$ cat config.mk
export PLATFORM = asap7
export DESIGN_NAME = fifo_sync_param_flat
export DESIGN_NICKNAME = d
export VERILOG_FILES = /design/src/rtl/fifo_sync_param_if.sv /design/src/rtl/fifo_sync_param.sv /design/src/flat_wrapper.sv
export SDC_FILE = /design/constraint.sdc
export NUM_CORES = 1
export LEC_CHECK = 0
export ABC_AREA = 1
export BUFFER_PORTS_ARGS = -buffer_cell BUFx2_ASAP7_75t_R
export CORE_ASPECT_RATIO = 1.25
export CORE_MARGIN = 0.5
export CORE_UTILIZATION = 62
export CORNER = BC
export CTS_CLUSTER_SIZE = 10
export DETAILED_ROUTE_END_ITERATION = 16
export GPL_TIMING_DRIVEN = 1
export PLACE_DENSITY = 0.81
export SKIP_CTS_REPAIR_TIMING = 1
export SLEW_MARGIN = 20
export SYNTH_ARGS = -nofsm -noshare
export SYNTH_HDL_FRONTEND = slang
export SYNTH_SLANG_ARGS = --single-unit
$ cat constraint.sdc
# times in ps, capacitances in fF
create_clock -name clock -period 370 [get_ports clock]
set_input_delay 74 -clock clock [delete_from_list [all_inputs] [get_ports clock]]
set_output_delay 74 -clock clock [all_outputs]
set_load 5 [all_outputs]
$ cat src/rtl/fifo_sync_param_if.sv
// Handshake/status bundle between a producer/consumer pair and fifo_sync_param.
// The master side drives requests; the slave side (the FIFO) returns data and status.
interface fifo_sync_param_if #(
  parameter int DATA_WIDTH    = 8,
  parameter int ADDRESS_WIDTH = 4
) ();
  logic                   flush;
  logic                   wen;
  logic                   ren;
  logic [DATA_WIDTH-1:0]  data_in;
  logic [DATA_WIDTH-1:0]  data_out;
  logic                   full;
  logic                   empty;
  logic                   almost_full;
  logic                   almost_empty;
  logic [ADDRESS_WIDTH:0] count;
  logic                   overflow;
  logic                   underflow;

  modport master (
    output flush, wen, ren, data_in,
    input  data_out, full, empty, almost_full, almost_empty, count, overflow, underflow
  );

  modport slave (
    input  flush, wen, ren, data_in,
    output data_out, full, empty, almost_full, almost_empty, count, overflow, underflow
  );
endinterface

$ cat src/rtl/fifo_sync_param.sv
// Parametrised single-clock FIFO with occupancy count, almost flags, over/underflow pulses
// and synchronous flush. Define FIFO_FWFT_EN for first-word fall-through output.
module fifo_sync_param #(
  parameter int DATA_WIDTH    = 8,
  parameter int ADDRESS_WIDTH = 4,
  parameter int AF_LEVEL      = (2 ** ADDRESS_WIDTH) - 2,
  parameter int AE_LEVEL      = 2
) (
  input  logic              clock,
  input  logic              reset,
  fifo_sync_param_if.slave  bus
);
  localparam int DEPTH = 2 ** ADDRESS_WIDTH;
  localparam int PW    = ADDRESS_WIDTH + 1;

  logic [DATA_WIDTH-1:0]    mem [DEPTH];
  logic [PW-1:0]            wr_ptr_q, wr_ptr_d;
  logic [PW-1:0]            rd_ptr_q, rd_ptr_d;
  logic                     overflow_q, overflow_d;
  logic                     underflow_q, underflow_d;
  logic [PW-1:0]            count_w;
  logic                     full_w, empty_w;
  logic                     wr_acc, rd_acc;
  logic [ADDRESS_WIDTH-1:0] wr_addr, rd_addr;

  // Extra wrap bit lets the plain difference distinguish full from empty.
  assign count_w = wr_ptr_q - rd_ptr_q;
  assign full_w  = (count_w == PW'(DEPTH));
  assign empty_w = (count_w == '0);
  assign wr_addr = wr_ptr_q[ADDRESS_WIDTH-1:0];
  assign rd_addr = rd_ptr_q[ADDRESS_WIDTH-1:0];

  always_comb begin
    wr_acc      = bus.wen && !full_w && !bus.flush;
    rd_acc      = bus.ren && !empty_w && !bus.flush;
    overflow_d  = bus.wen && full_w && !bus.flush;
    underflow_d = bus.ren && empty_w && !bus.flush;
    wr_ptr_d    = wr_ptr_q + {{(PW-1){1'b0}}, wr_acc};
    rd_ptr_d    = rd_ptr_q + {{(PW-1){1'b0}}, rd_acc};
    if (bus.flush) begin
      wr_ptr_d = '0;
      rd_ptr_d = '0;
    end
  end

  always_ff @(posedge clock or negedge reset) begin
    if (!reset) begin
      wr_ptr_q    <= '0;
      rd_ptr_q    <= '0;
      overflow_q  <= 1'b0;
      underflow_q <= 1'b0;
    end else begin
      wr_ptr_q    <= wr_ptr_d;
      rd_ptr_q    <= rd_ptr_d;
      overflow_q  <= overflow_d;
      underflow_q <= underflow_d;
    end
  end

  // Storage is never cleared; only the pointers define what is valid.
  always_ff @(posedge clock) begin
    if (reset && wr_acc)
      mem[wr_addr] <= bus.data_in;
  end

`ifdef FIFO_FWFT_EN
  assign bus.data_out = mem[rd_addr];
`else
  logic [DATA_WIDTH-1:0] data_out_q, data_out_d;

  always_comb begin
    data_out_d = data_out_q;
    if (rd_acc)
      data_out_d = mem[rd_addr];
  end

  always_ff @(posedge clock or negedge reset) begin
    if (!reset)
      data_out_q <= '0;
    else
      data_out_q <= data_out_d;
  end

  assign bus.data_out = data_out_q;
`endif

  assign bus.count        = count_w;
  assign bus.full         = full_w;
  assign bus.empty        = empty_w;
  assign bus.almost_full  = (count_w >= PW'(AF_LEVEL));
  assign bus.almost_empty = (count_w <= PW'(AE_LEVEL));
  assign bus.overflow     = overflow_q;
  assign bus.underflow    = underflow_q;
endmodule

$ cat src/flat_wrapper.sv
// flat-port wrapper written by rule: the top's interface ports become plain ports
module fifo_sync_param_flat 
#(
  parameter int DATA_WIDTH    = 8,
  parameter int ADDRESS_WIDTH = 4,
  parameter int AF_LEVEL      = (2 ** ADDRESS_WIDTH) - 2,
  parameter int AE_LEVEL      = 2
)
  (clock, reset, bus_flush, bus_wen, bus_ren, bus_data_in, bus_data_out, bus_full, bus_empty, bus_almost_full, bus_almost_empty, bus_count, bus_overflow, bus_underflow);
  fifo_sync_param_if #(.DATA_WIDTH(DATA_WIDTH), .ADDRESS_WIDTH(ADDRESS_WIDTH)) bus_i ();
  input  logic clock;
  input  logic reset;
  input wire logic [$bits(bus_i.flush)-1:0] bus_flush;
  input wire logic [$bits(bus_i.wen)-1:0] bus_wen;
  input wire logic [$bits(bus_i.ren)-1:0] bus_ren;
  input wire logic [$bits(bus_i.data_in)-1:0] bus_data_in;
  output wire logic [$bits(bus_i.data_out)-1:0] bus_data_out;
  output wire logic [$bits(bus_i.full)-1:0] bus_full;
  output wire logic [$bits(bus_i.empty)-1:0] bus_empty;
  output wire logic [$bits(bus_i.almost_full)-1:0] bus_almost_full;
  output wire logic [$bits(bus_i.almost_empty)-1:0] bus_almost_empty;
  output wire logic [$bits(bus_i.count)-1:0] bus_count;
  output wire logic [$bits(bus_i.overflow)-1:0] bus_overflow;
  output wire logic [$bits(bus_i.underflow)-1:0] bus_underflow;
  assign bus_i.flush = bus_flush;
  assign bus_i.wen = bus_wen;
  assign bus_i.ren = bus_ren;
  assign bus_i.data_in = bus_data_in;
  assign bus_data_out = bus_i.data_out;
  assign bus_full = bus_i.full;
  assign bus_empty = bus_i.empty;
  assign bus_almost_full = bus_i.almost_full;
  assign bus_almost_empty = bus_i.almost_empty;
  assign bus_count = bus_i.count;
  assign bus_overflow = bus_i.overflow;
  assign bus_underflow = bus_i.underflow;
  fifo_sync_param #(.DATA_WIDTH(DATA_WIDTH), .ADDRESS_WIDTH(ADDRESS_WIDTH), .AF_LEVEL(AF_LEVEL), .AE_LEVEL(AE_LEVEL)) u_core (.clock(clock), .reset(reset), .bus(bus_i));
endmodule
==> reports/metrics.cfg, run 1 <==
[outcome]
outcome=complete, no violations

[routing]
wl_per_cell_um=2.28
ant_nets=0
m4_length_um=188
first_iter_violations=222
top_layer_used=M5
drc=0
wl_m2_um=692
viasPerCell=7.69
m3_length_mm=1.32
vias=7578
wl_mm=2.25
first_pass_iters=4

[worst_hold_path]
hold_depth=2
min_path_type=in2reg
hold_end=u_core.wr_ptr_q[4]$_DFF_PN0_
hp-start=bus_flush

[logic_synthesis]
async_flop_share_pct=13.5
synth.avg_cell_area_um2=0.132
netlist_area_um2=111
yosysWarnings=1
synth-compound-area-share_pct=36.6
synthDistinctLibCells=36
synth_xor_area_share_pct=1.05
synthAdderAreaFrac_pct=0.185
synth_comb_area_leader=compound AO/OA/AOI/OAI gates
ys_seq_area_share_pct=40.6
synth-seq-cells=148
synth_top_flop_cell=DFFHQNx1
synth-simple-area-share_pct=14.0
synthCells=839

[critical_path]
worst-setup-path-type=reg2out
crit_fanout=4
crit_path_start_kind=register
timing.critical_path.required_ps=296
arrival_ps=287
ff2ff_path_depth=12
r2r_end=u_core.mem[8][4]$_DFFE_PP_
crit_start=u_core.rd_ptr_q[0]$_DFF_PN0_
cp-end-kind=output pin
ff2ff_setup_slack_ps=24
r2r_start=u_core.rd_ptr_q[0]$_DFF_PN0_

[cells_and_area]
final_common_cell=AO21x1
design_area_um2=118
drive_gt1_share_pct=16.3
area_delta_synth_final_pct=6.89
most-common-layout-cells=AO21x1 (234), OAI21x1 (135), DFFHQNx1 (128), NAND2x1 (69), INVx1 (50)
n_antenna_cell=0
final_util_pct=67.0
fin_nets=877

[pwr]
p_int_mw=1.18
p_sw_share_pct=30.3
power_mw=1.69
clockPowerShare_pct=33.8
power.density_nw_per_um2=14300
ir_drop_mv=5.10
pwr-share-comb_pct=23.8
p_leak_nw=74.6
p_switching_mw=0.513
seq_power_share_pct=42.3

[placed_design]
port_buffers=31
gp_congestion=0.591
dp_hpwl_mm=1.61
postPlaceCellArea_um2=113
pre_cts_slack_ps=13.4

[clock_network]
cts_max_path_buffers=2
cts.htree.levels=4
clk_latency_ps=64
tritoncts=done
numCtsBuffers=17
cts_num_sinks=148
clkSlewWorstSetupHoldPaths_ps=13
clock-root-buffer=BUFx4

[timing]
tightest_slew_ps=156
relSlewSlack_pct=51.4
max_freq_mhz=2770
period_share_pct=97.7
setup_tns_ps=0
setup_viol=0
min_period_ps=361
setup_slack_ps=8.67
rsz0062_at_grt=true
hold_viol_final=0
slew_violations=0
fin_skew_ps=5.03

[floorplan]
core_area_um2=176
die_area_um2=206
core.rowCount=55
start_util_pct=62.7
chipHeight_um=15.9
ios=32
chipWidth_um=12.9

[run]
cap_violations=0

[global_routing]
grt_pass1_vias=6953
gr-total-overflow=0
grt_max_degree=55
grt_pass1_wl_mm=3.49
grt_usage_pct=13.8

==> area by class of cell <==
| cell class | instances | area (um^2) |
|---|---|---|
| Clock buffer | 22 | 4.10 |
| Clock inverter | 10 | 0.875 |
| Fill cell | 878 | 58.2 |
| Inverter | 58 | 2.78 |
| Multi-Input combinational cell | 566 | 57.4 |
| Sequential cell | 148 | 44.9 |
| Tap cell | 110 | 3.21 |
| Tie cell | 20 | 0.875 |
| Timing Repair Buffer | 52 | 4.16 |
==> per-stage QoR <==
stage	cells	hold slack [ps]
2_1_floorplan	858	33.3
3_3_place_gp	948	34.3
3_5_place_dp	948	34.6
4_1_cts	980	17.4
5_1_grt	986	14.9
6_report	986	18.3
==> logic make-up after synthesis <==
group           count (synthesis)
simple gates                  150
compound gates                408
other cells                     1
flops                         148
xor+xnor                        7
buf+inv                       124
fa+ha+maj                       1
==> power by group through the flow <==
stage	combinational (mW)	sequential [mW]	clock [mW]
global route	0.418	0.719	0.592
global placement	0.393	0.735	0
floorplan	0.335	0.731	0
finish	0.404	0.716	0.572
CTS	0.399	0.718	0.573
detailed placement	0.398	0.737	0
==> how the worst max path moves through the flow <==
stage	depth (start not counted)	endpoint	slack (ps)
3_5_place_dp	11	u_core.mem[13][0]$_DFFE_PP_	13
6_report	11	bus_almost_full	9
5_1_grt	11	bus_almost_full	-0.5
3_3_place_gp	11	u_core.mem[9][5]$_DFFE_PP_	21
2_1_floorplan	12	u_core.mem[1][7]$_DFFE_PP_	59
4_1_cts	10	bus_almost_full	-2
==> metal layers <==
layer	up-vias	track usage [%]
M6	0	0
M4	43	2.57
M2	4210	27.5
M5	0	3.21
M1	2873	-
M7	-	0
M3	452	32.7
==> worst max-delay path: stages (launching register included) <==
cell and delay [ps]:
DFFASRHQNx1 58, INVx3 13, NAND2x2 9, FAx1 22
INVx1 17, NAND2x1 14, AOI21x1 9, NAND2x1 12
AND2x2 22, INVx1 9, AO21x1 17, BUFx2 19
==> registers in the layout, summed over array words and instances (netlist names) <==
name	count
u_core.bus.data_out	8
u_core.wr_ptr_q	5
u_core.bus.underflow	1
u_core.rd_ptr_q	5
u_core.bus.overflow	1
u_core.mem	128
==> cells in the mapped netlist (all sizes together), types with 3 or more instances <==
library cell / n / share of area (%)
AO21: 246 / 20
OAI21: 135 / 14
DFFHQN: 128 / 34
NAND2: 85 / 7.6
BUF: 66 / 5.0
INV: 58 / 2.5
NOR2: 28 / 2.4
DFFASRHQN: 20 / 6.9
AOI21: 17 / 1.8
AND3: 16 / 1.5
NAND3: 10 / 1.6
AND2: 7 / 0.55
OA21: 5 / 0.46
XOR2: 4 / 0.61
AND4: 3 / 0.28
AO32: 3 / 0.32
XNOR2: 3 / 0.45
Power figures use the tool's default switching activity.
==> run 2, diff against run 1 <==
--- a/config.mk
+++ b/config.mk
@@ -9,12 +9,12 @@
 export BUFFER_PORTS_ARGS = -buffer_cell BUFx2_ASAP7_75t_R
 export CORE_ASPECT_RATIO = 1.25
 export CORE_MARGIN = 0.5
-export CORE_UTILIZATION = 62
+export CORE_UTILIZATION = 35
 export CORNER = BC
 export CTS_CLUSTER_SIZE = 10
 export DETAILED_ROUTE_END_ITERATION = 16
 export GPL_TIMING_DRIVEN = 1
-export PLACE_DENSITY = 0.81
+export PLACE_DENSITY = 0.51
 export SKIP_CTS_REPAIR_TIMING = 1
 export SLEW_MARGIN = 20
 export SYNTH_ARGS = -nofsm -noshare
==> run 2 against run 1 <==
Compared with the run above:
- routed wire length up 16%
- via count down 3.3%
- clock power down 2%
- register-to-register slack worse by 4 ps
- cell area up 1.2%
- utilization down 29 points
- clock skew down 0.74 ps
- cell count up 4.1%
- non-clock buffer count up 4
- hold slack worse by 0.92 ps
- critical path depth down 1
==> reports/metrics.cfg, run 2 (synthesis gave the netlist of run 1 again) <==
[placed_design]
gp_congestion=0.572
port_buffers=31
dp_hpwl_mm=1.80

[timing]
setup_tns_ps=0
relSlewSlack_pct=55.0
fin_skew_ps=4.29
rsz0062_at_grt=false
min_period_ps=354
hold_viol_final=0
period_share_pct=95.8
tightest_slew_ps=144
max_freq_mhz=2820
setup_viol=0
slew_violations=0

[routing]
wl_per_cell_um=2.55
first_iter_violations=148
ant_nets=0
first_pass_iters=3
viasPerCell=7.14
wl_mm=2.61
drc=0
vias=7329

[floorplan]
ios=32
start_util_pct=35.5
chipWidth_um=16.9
chipHeight_um=20.9
die_area_um2=353
core_area_um2=312
core.rowCount=73

[cells_and_area]
final_common_cell=AO21x1
fill_cells=1517
n_antenna_cell=0
largest_reg_flops=128
most-common-layout-cells=AO21x1 (234), OAI21x1 (135), DFFHQNx1 (128), NAND2x1 (69), INVx1 (50)
drive_gt1_share_pct=16.7
top_register=u_core.mem
fin_nets=881
area_delta_synth_final_pct=8.20

[critical_path]
crit_chain=INVx3 > NAND2x2 > FAx1 > BUFx3 > NOR2x1 > NOR2x1 > OAI21x1 > AND2x4 > OA211x2 > BUFx2
crit_slowest_cell=DFFASRHQNx1
timing.critical_path.required_ps=296
ff2ff_path_depth=12
cpMostUsedCell=NOR2x1
crit_path_start_kind=register
crit_fanout=4
arrival_ps=280
worst-setup-path-type=reg2out
ff2ff_setup_slack_ps=20
max_stage_delay_ps=56
cp-end-kind=output pin

[global_routing]
grt_usage_pct=9.20
grt_max_degree=55
grt_pass1_vias=6491
gr-total-overflow=0
grt_pass1_wl_mm=3.88

[pwr]
p_int_mw=1.17
power_mw=1.68
seq_power_share_pct=42.5
ir_drop_mv=4.76
p_sw_share_pct=30.7
power.density_nw_per_um2=14100
pwr-share-comb_pct=24.1
p_switching_mw=0.517
clockPowerShare_pct=33.4
p_leak_nw=75.1

[clock_network]
cts_max_path_buffers=2
clkSlewWorstSetupHoldPaths_ps=13
clock-root-buffer=BUFx4
numCtsBuffers=17
cts_num_sinks=148
clk_latency_ps=64
tritoncts=done
cts.htree.levels=4

[run]
cap_violations=0

[worst_hold_path]
min_path_type=in2reg
hold_depth=2

[outcome]
outcome=complete, no violations

run 2: changes by cell type in the layout (fill, tap and decap cells not counted):
cell and delta:
INVx3 +1, BUFx8 +2, AND2x4 +1, BUFx2 -1
INVx5 -1, INVx4 +1, BUFx6f +2, BUFx12 -2
AND2x2 -1, BUFx3 +2
run 2: layout make-up:
class                   count  area [um^2]  area share [%]
clock buffers              21         3.91            3.26
clock inverters            11        0.933           0.780
inverters                  58         2.78            2.33
multi-input cells         566         57.4            48.0
flip-flops and latches    148         44.9            37.5
well taps                 146         4.26            3.56
tie cells                  20        0.875           0.731
repair buffers             56         4.62            3.86
run 2: path summary, 6_finish.rpt:
path	startpoint	endpoint
worst max-delay path	u_core.rd_ptr_q[0]$_DFF_PN0_	bus_almost_empty
worst min-delay path	bus_flush	u_core.wr_ptr_q[4]$_DFF_PN0_
worst max register to register	u_core.wr_ptr_q[2]$_DFF_PN0_	u_core.mem[4][7]$_DFFE_PP_
worst min register to register	u_core.mem[3][1]$_DFFE_PP_	u_core.mem[3][1]$_DFFE_PP_
max in group asynchronous	reset	u_core.bus.data_out[0]$_DFFE_PN0P_
min in group asynchronous	reset	u_core.wr_ptr_q[4]$_DFF_PN0_
run 2: power groups by stage:
stage	combinational, mW	clock (mW)	sequential, mW
global placement	0.403	0	0.736
detailed placement	0.404	0	0.736
floorplan	0.335	0	0.731
finish	0.406	0.561	0.716
CTS	0.405	0.570	0.717
global route	0.425	0.590	0.719
run 2: layer usage:
| metal | GRT usage (%) | wire length, um |
|---|---|---|
| M2 | 20.2 | 1000 |
| M5 | 1.77 | 38 |
| M3 | 20.4 | 1460 |
| M7 | 0 | 0 |
| M6 | 0 | 0 |
| M4 | 1.95 | 111 |
run 2: per-stage QoR:
stage | hold WS [ps] | instances | instance area [um^2] | util, % | setup WS [ps]
after floorplan | 33.3 | 858 | 111 | - | 59.1
after global placement | 34.1 | 990 | 114 | 36.7 | 25.4
after detailed placement | 34.5 | 990 | 114 | 36.7 | 24.4
after CTS | 16.2 | 1022 | 119 | 38.3 | 8.03
after global routing | 12.7 | 1026 | 120 | 38.4 | 1.04
final | 17.4 | 1026 | 120 | 38.4 | 15.6
run 2: worst max-delay path, delay by kind of cell, from the launching register on:
family | cells | cell delay, ps
and+or+nand+nor | 4 | 48
AOI/OAI and AO/OA | 2 | 38
buffers and inverters | 3 | 51
DFF | 1 | 56
adders and majority gates | 1 | 22
==> run 3, diff against run 2 <==
--- a/config.mk
+++ b/config.mk
@@ -14,7 +14,7 @@
 export CTS_CLUSTER_SIZE = 10
 export DETAILED_ROUTE_END_ITERATION = 16
 export GPL_TIMING_DRIVEN = 1
-export PLACE_DENSITY = 0.51
+export PLACE_DENSITY = 0.53
 export SKIP_CTS_REPAIR_TIMING = 1
 export SLEW_MARGIN = 20
 export SYNTH_ARGS = -nofsm -noshare
==> constraint.sdc (replaced) <==
# times in ps, capacitances in fF
create_clock -name clock -period 288 [get_ports clock]
set_input_delay 57.6 -clock clock [delete_from_list [all_inputs] [get_ports clock]]
set_output_delay 57.6 -clock clock [all_outputs]
set_load 5 [all_outputs]
==> run 3 against run 2 <==
Compared with the run above:
- the run now ends with negative setup slack unresolved
- setup slack worse by 50 ps
- combinational power is 44% higher
- first-iteration DRC count is 59% higher
- critical path depth stayed put
- clock skew is 0.69 ps higher
- global-route usage hardly changed
- sequential share of layout area is 3.3 points lower
- die area stayed put
- largest cell class unchanged
==> reports/metrics.cfg, run 3 (synthesis gave the netlist of run 1 again) <==
[outcome]
outcome=finished, violations left
violations=negative setup slack

[cells_and_area]
final_common_cell=AO21x1
n_antenna_cell=0
fill_cells=1601
largest_reg_flops=128
most-common-layout-cells=AO21x1 (234), OAI21x1 (135), DFFHQNx1 (128), BUFx3 (72), NAND2x1 (51)
drive_gt1_share_pct=26.6
area_delta_synth_final_pct=18.5
top_register=u_core.mem
fin_nets=957

[timing]
tightest_slew_ps=148
setup_slack_ps=-34.9
slew_violations=0
hold_ws_ps=8.71
setup_viol=67
fin_skew_ps=4.98
rsz0062_at_grt=true
setup_tns_ps=-436
hold_viol_final=0
period_share_pct=112
max_freq_mhz=3100
min_period_ps=323
relSlewSlack_pct=53.7

[global_routing]
grt_pass1_vias=6912
grt_pass1_wl_mm=3.92
grt_max_degree=55
grt_usage_pct=9.16
gr-total-overflow=0

[critical_path]
ff2ff_path_depth=16
cpMostUsedCell=BUFx6f
ff2ff_setup_slack_ps=-10
crit_path_start_kind=register
timing.critical_path.required_ps=230
r2r_end=u_core.mem[13][7]$_DFFE_PP_
max_stage_delay_ps=48
cp-end-kind=output pin
crit_fanout=3
r2r_start=u_core.rd_ptr_q[0]$_DFF_PN0_
crit_slowest_cell=DFFASRHQNx1
arrival_ps=265
worst-setup-path-type=reg2out
crit_chain=INVx3 > NAND2x2 > FAx1 > INVx1 > XOR2x2 > OAI21x1 > INVx2 > BUFx6f > OA211x2 > BUFx6f

[floorplan]
chipHeight_um=20.9
chipWidth_um=16.9
die_area_um2=353
ios=32
core_area_um2=312
core.rowCount=73
start_util_pct=35.5

[clock_network]
clkSlewWorstSetupHoldPaths_ps=12
clock-root-buffer=BUFx4
cts_max_path_buffers=2
cts_num_sinks=148
clk_latency_ps=65
numCtsBuffers=17
cts.htree.levels=4
tritoncts=done

[pwr]
ir_drop_mv=7.47
power.density_nw_per_um2=17200
p_leak_nw=90.3

[routing]
drc=0
ant_nets=0
first_iter_violations=236
m4_length_um=111
first_pass_iters=4
wl_m2_mm=1.02
wl_per_cell_um=2.41
vias=7684
wl_mm=2.65
m3_length_mm=1.50
viasPerCell=6.97

[placed_design]
dp_hpwl_mm=1.81
gp_congestion=0.568
port_buffers=31

[worst_hold_path]
min_path_type=in2async

[run]
cap_violations=0

-- run 3: cell type report --
class,instances,area (um^2),share of cell area [%]
tie cells,20,0.875,0.667
clock inverters,7,0.510,0.389
inverters,58,2.81,2.15
flip-flops and latches,148,44.9,34.3
multi-input cells,567,59.8,45.6
clock buffers,25,4.49,3.43
well taps,146,4.26,3.25
repair buffers,131,13.4,10.2
-- run 3: report_power, final --
group | internal, mW | leakage, nW | switching, mW
Clock | 0.432 | 4.48 | 0.316
Combinational | 0.273 | 66.6 | 0.313
Sequential | 0.875 | 19.3 | 0.0430
-- run 3: stage by stage --
step / setup WS (ps) / util [%] / power (mW) / cells / instance area, um^2
floorplan: -20.3 / - / 1.37 / 858 / 113
global placement: 8.62 / 38.4 / 1.49 / 1039 / 120
detailed placement: 7.75 / 38.4 / 1.49 / 1039 / 120
CTS: -47.8 / 40.0 / 2.23 / 1071 / 125
global route: -46.3 / 42.0 / 2.31 / 1102 / 131
finish: -34.9 / 42.0 / 2.25 / 1102 / 131
-- run 3: worst max path at each step --
stage | start | endpoint | slack (ps) | cells past startpoint
finish | u_core.rd_ptr_q[0]$_DFF_PN0_ | bus_almost_empty | -35 | 10
global route | u_core.rd_ptr_q[0]$_DFF_PN0_ | bus_almost_empty | -46 | 10
CTS | u_core.rd_ptr_q[1]$_DFF_PN0_ | bus_almost_empty | -48 | 11
detailed placement | u_core.rd_ptr_q[0]$_DFF_PN0_ | u_core.wr_ptr_q[2]$_DFF_PN0_ | 8 | 13
global placement | u_core.rd_ptr_q[0]$_DFF_PN0_ | u_core.wr_ptr_q[2]$_DFF_PN0_ | 9 | 13
floorplan | u_core.wr_ptr_q[1]$_DFF_PN0_ | u_core.mem[9][2]$_DFFE_PP_ | -20 | 12
-- run 3: layer usage --
metal / global-route usage, % / part of all wire (%)
M7: 0 / 0
M6: 0 / 0
M5: 1.72 / 1.1
M4: 1.70 / 4.2
M3: 20.7 / 56
M2: 19.9 / 38
-- run 3: worst max-delay path, delay by kind of cell (launching register included) --
kind | cells | cell delay (ps)
buffers and inverters | 5 | 62
DFF | 1 | 48
AOI/OAI and AO/OA | 2 | 31
xor gates and xnor gates | 1 | 29
adders and majority gates | 1 | 21
and+or+nand+nor | 1 | 9
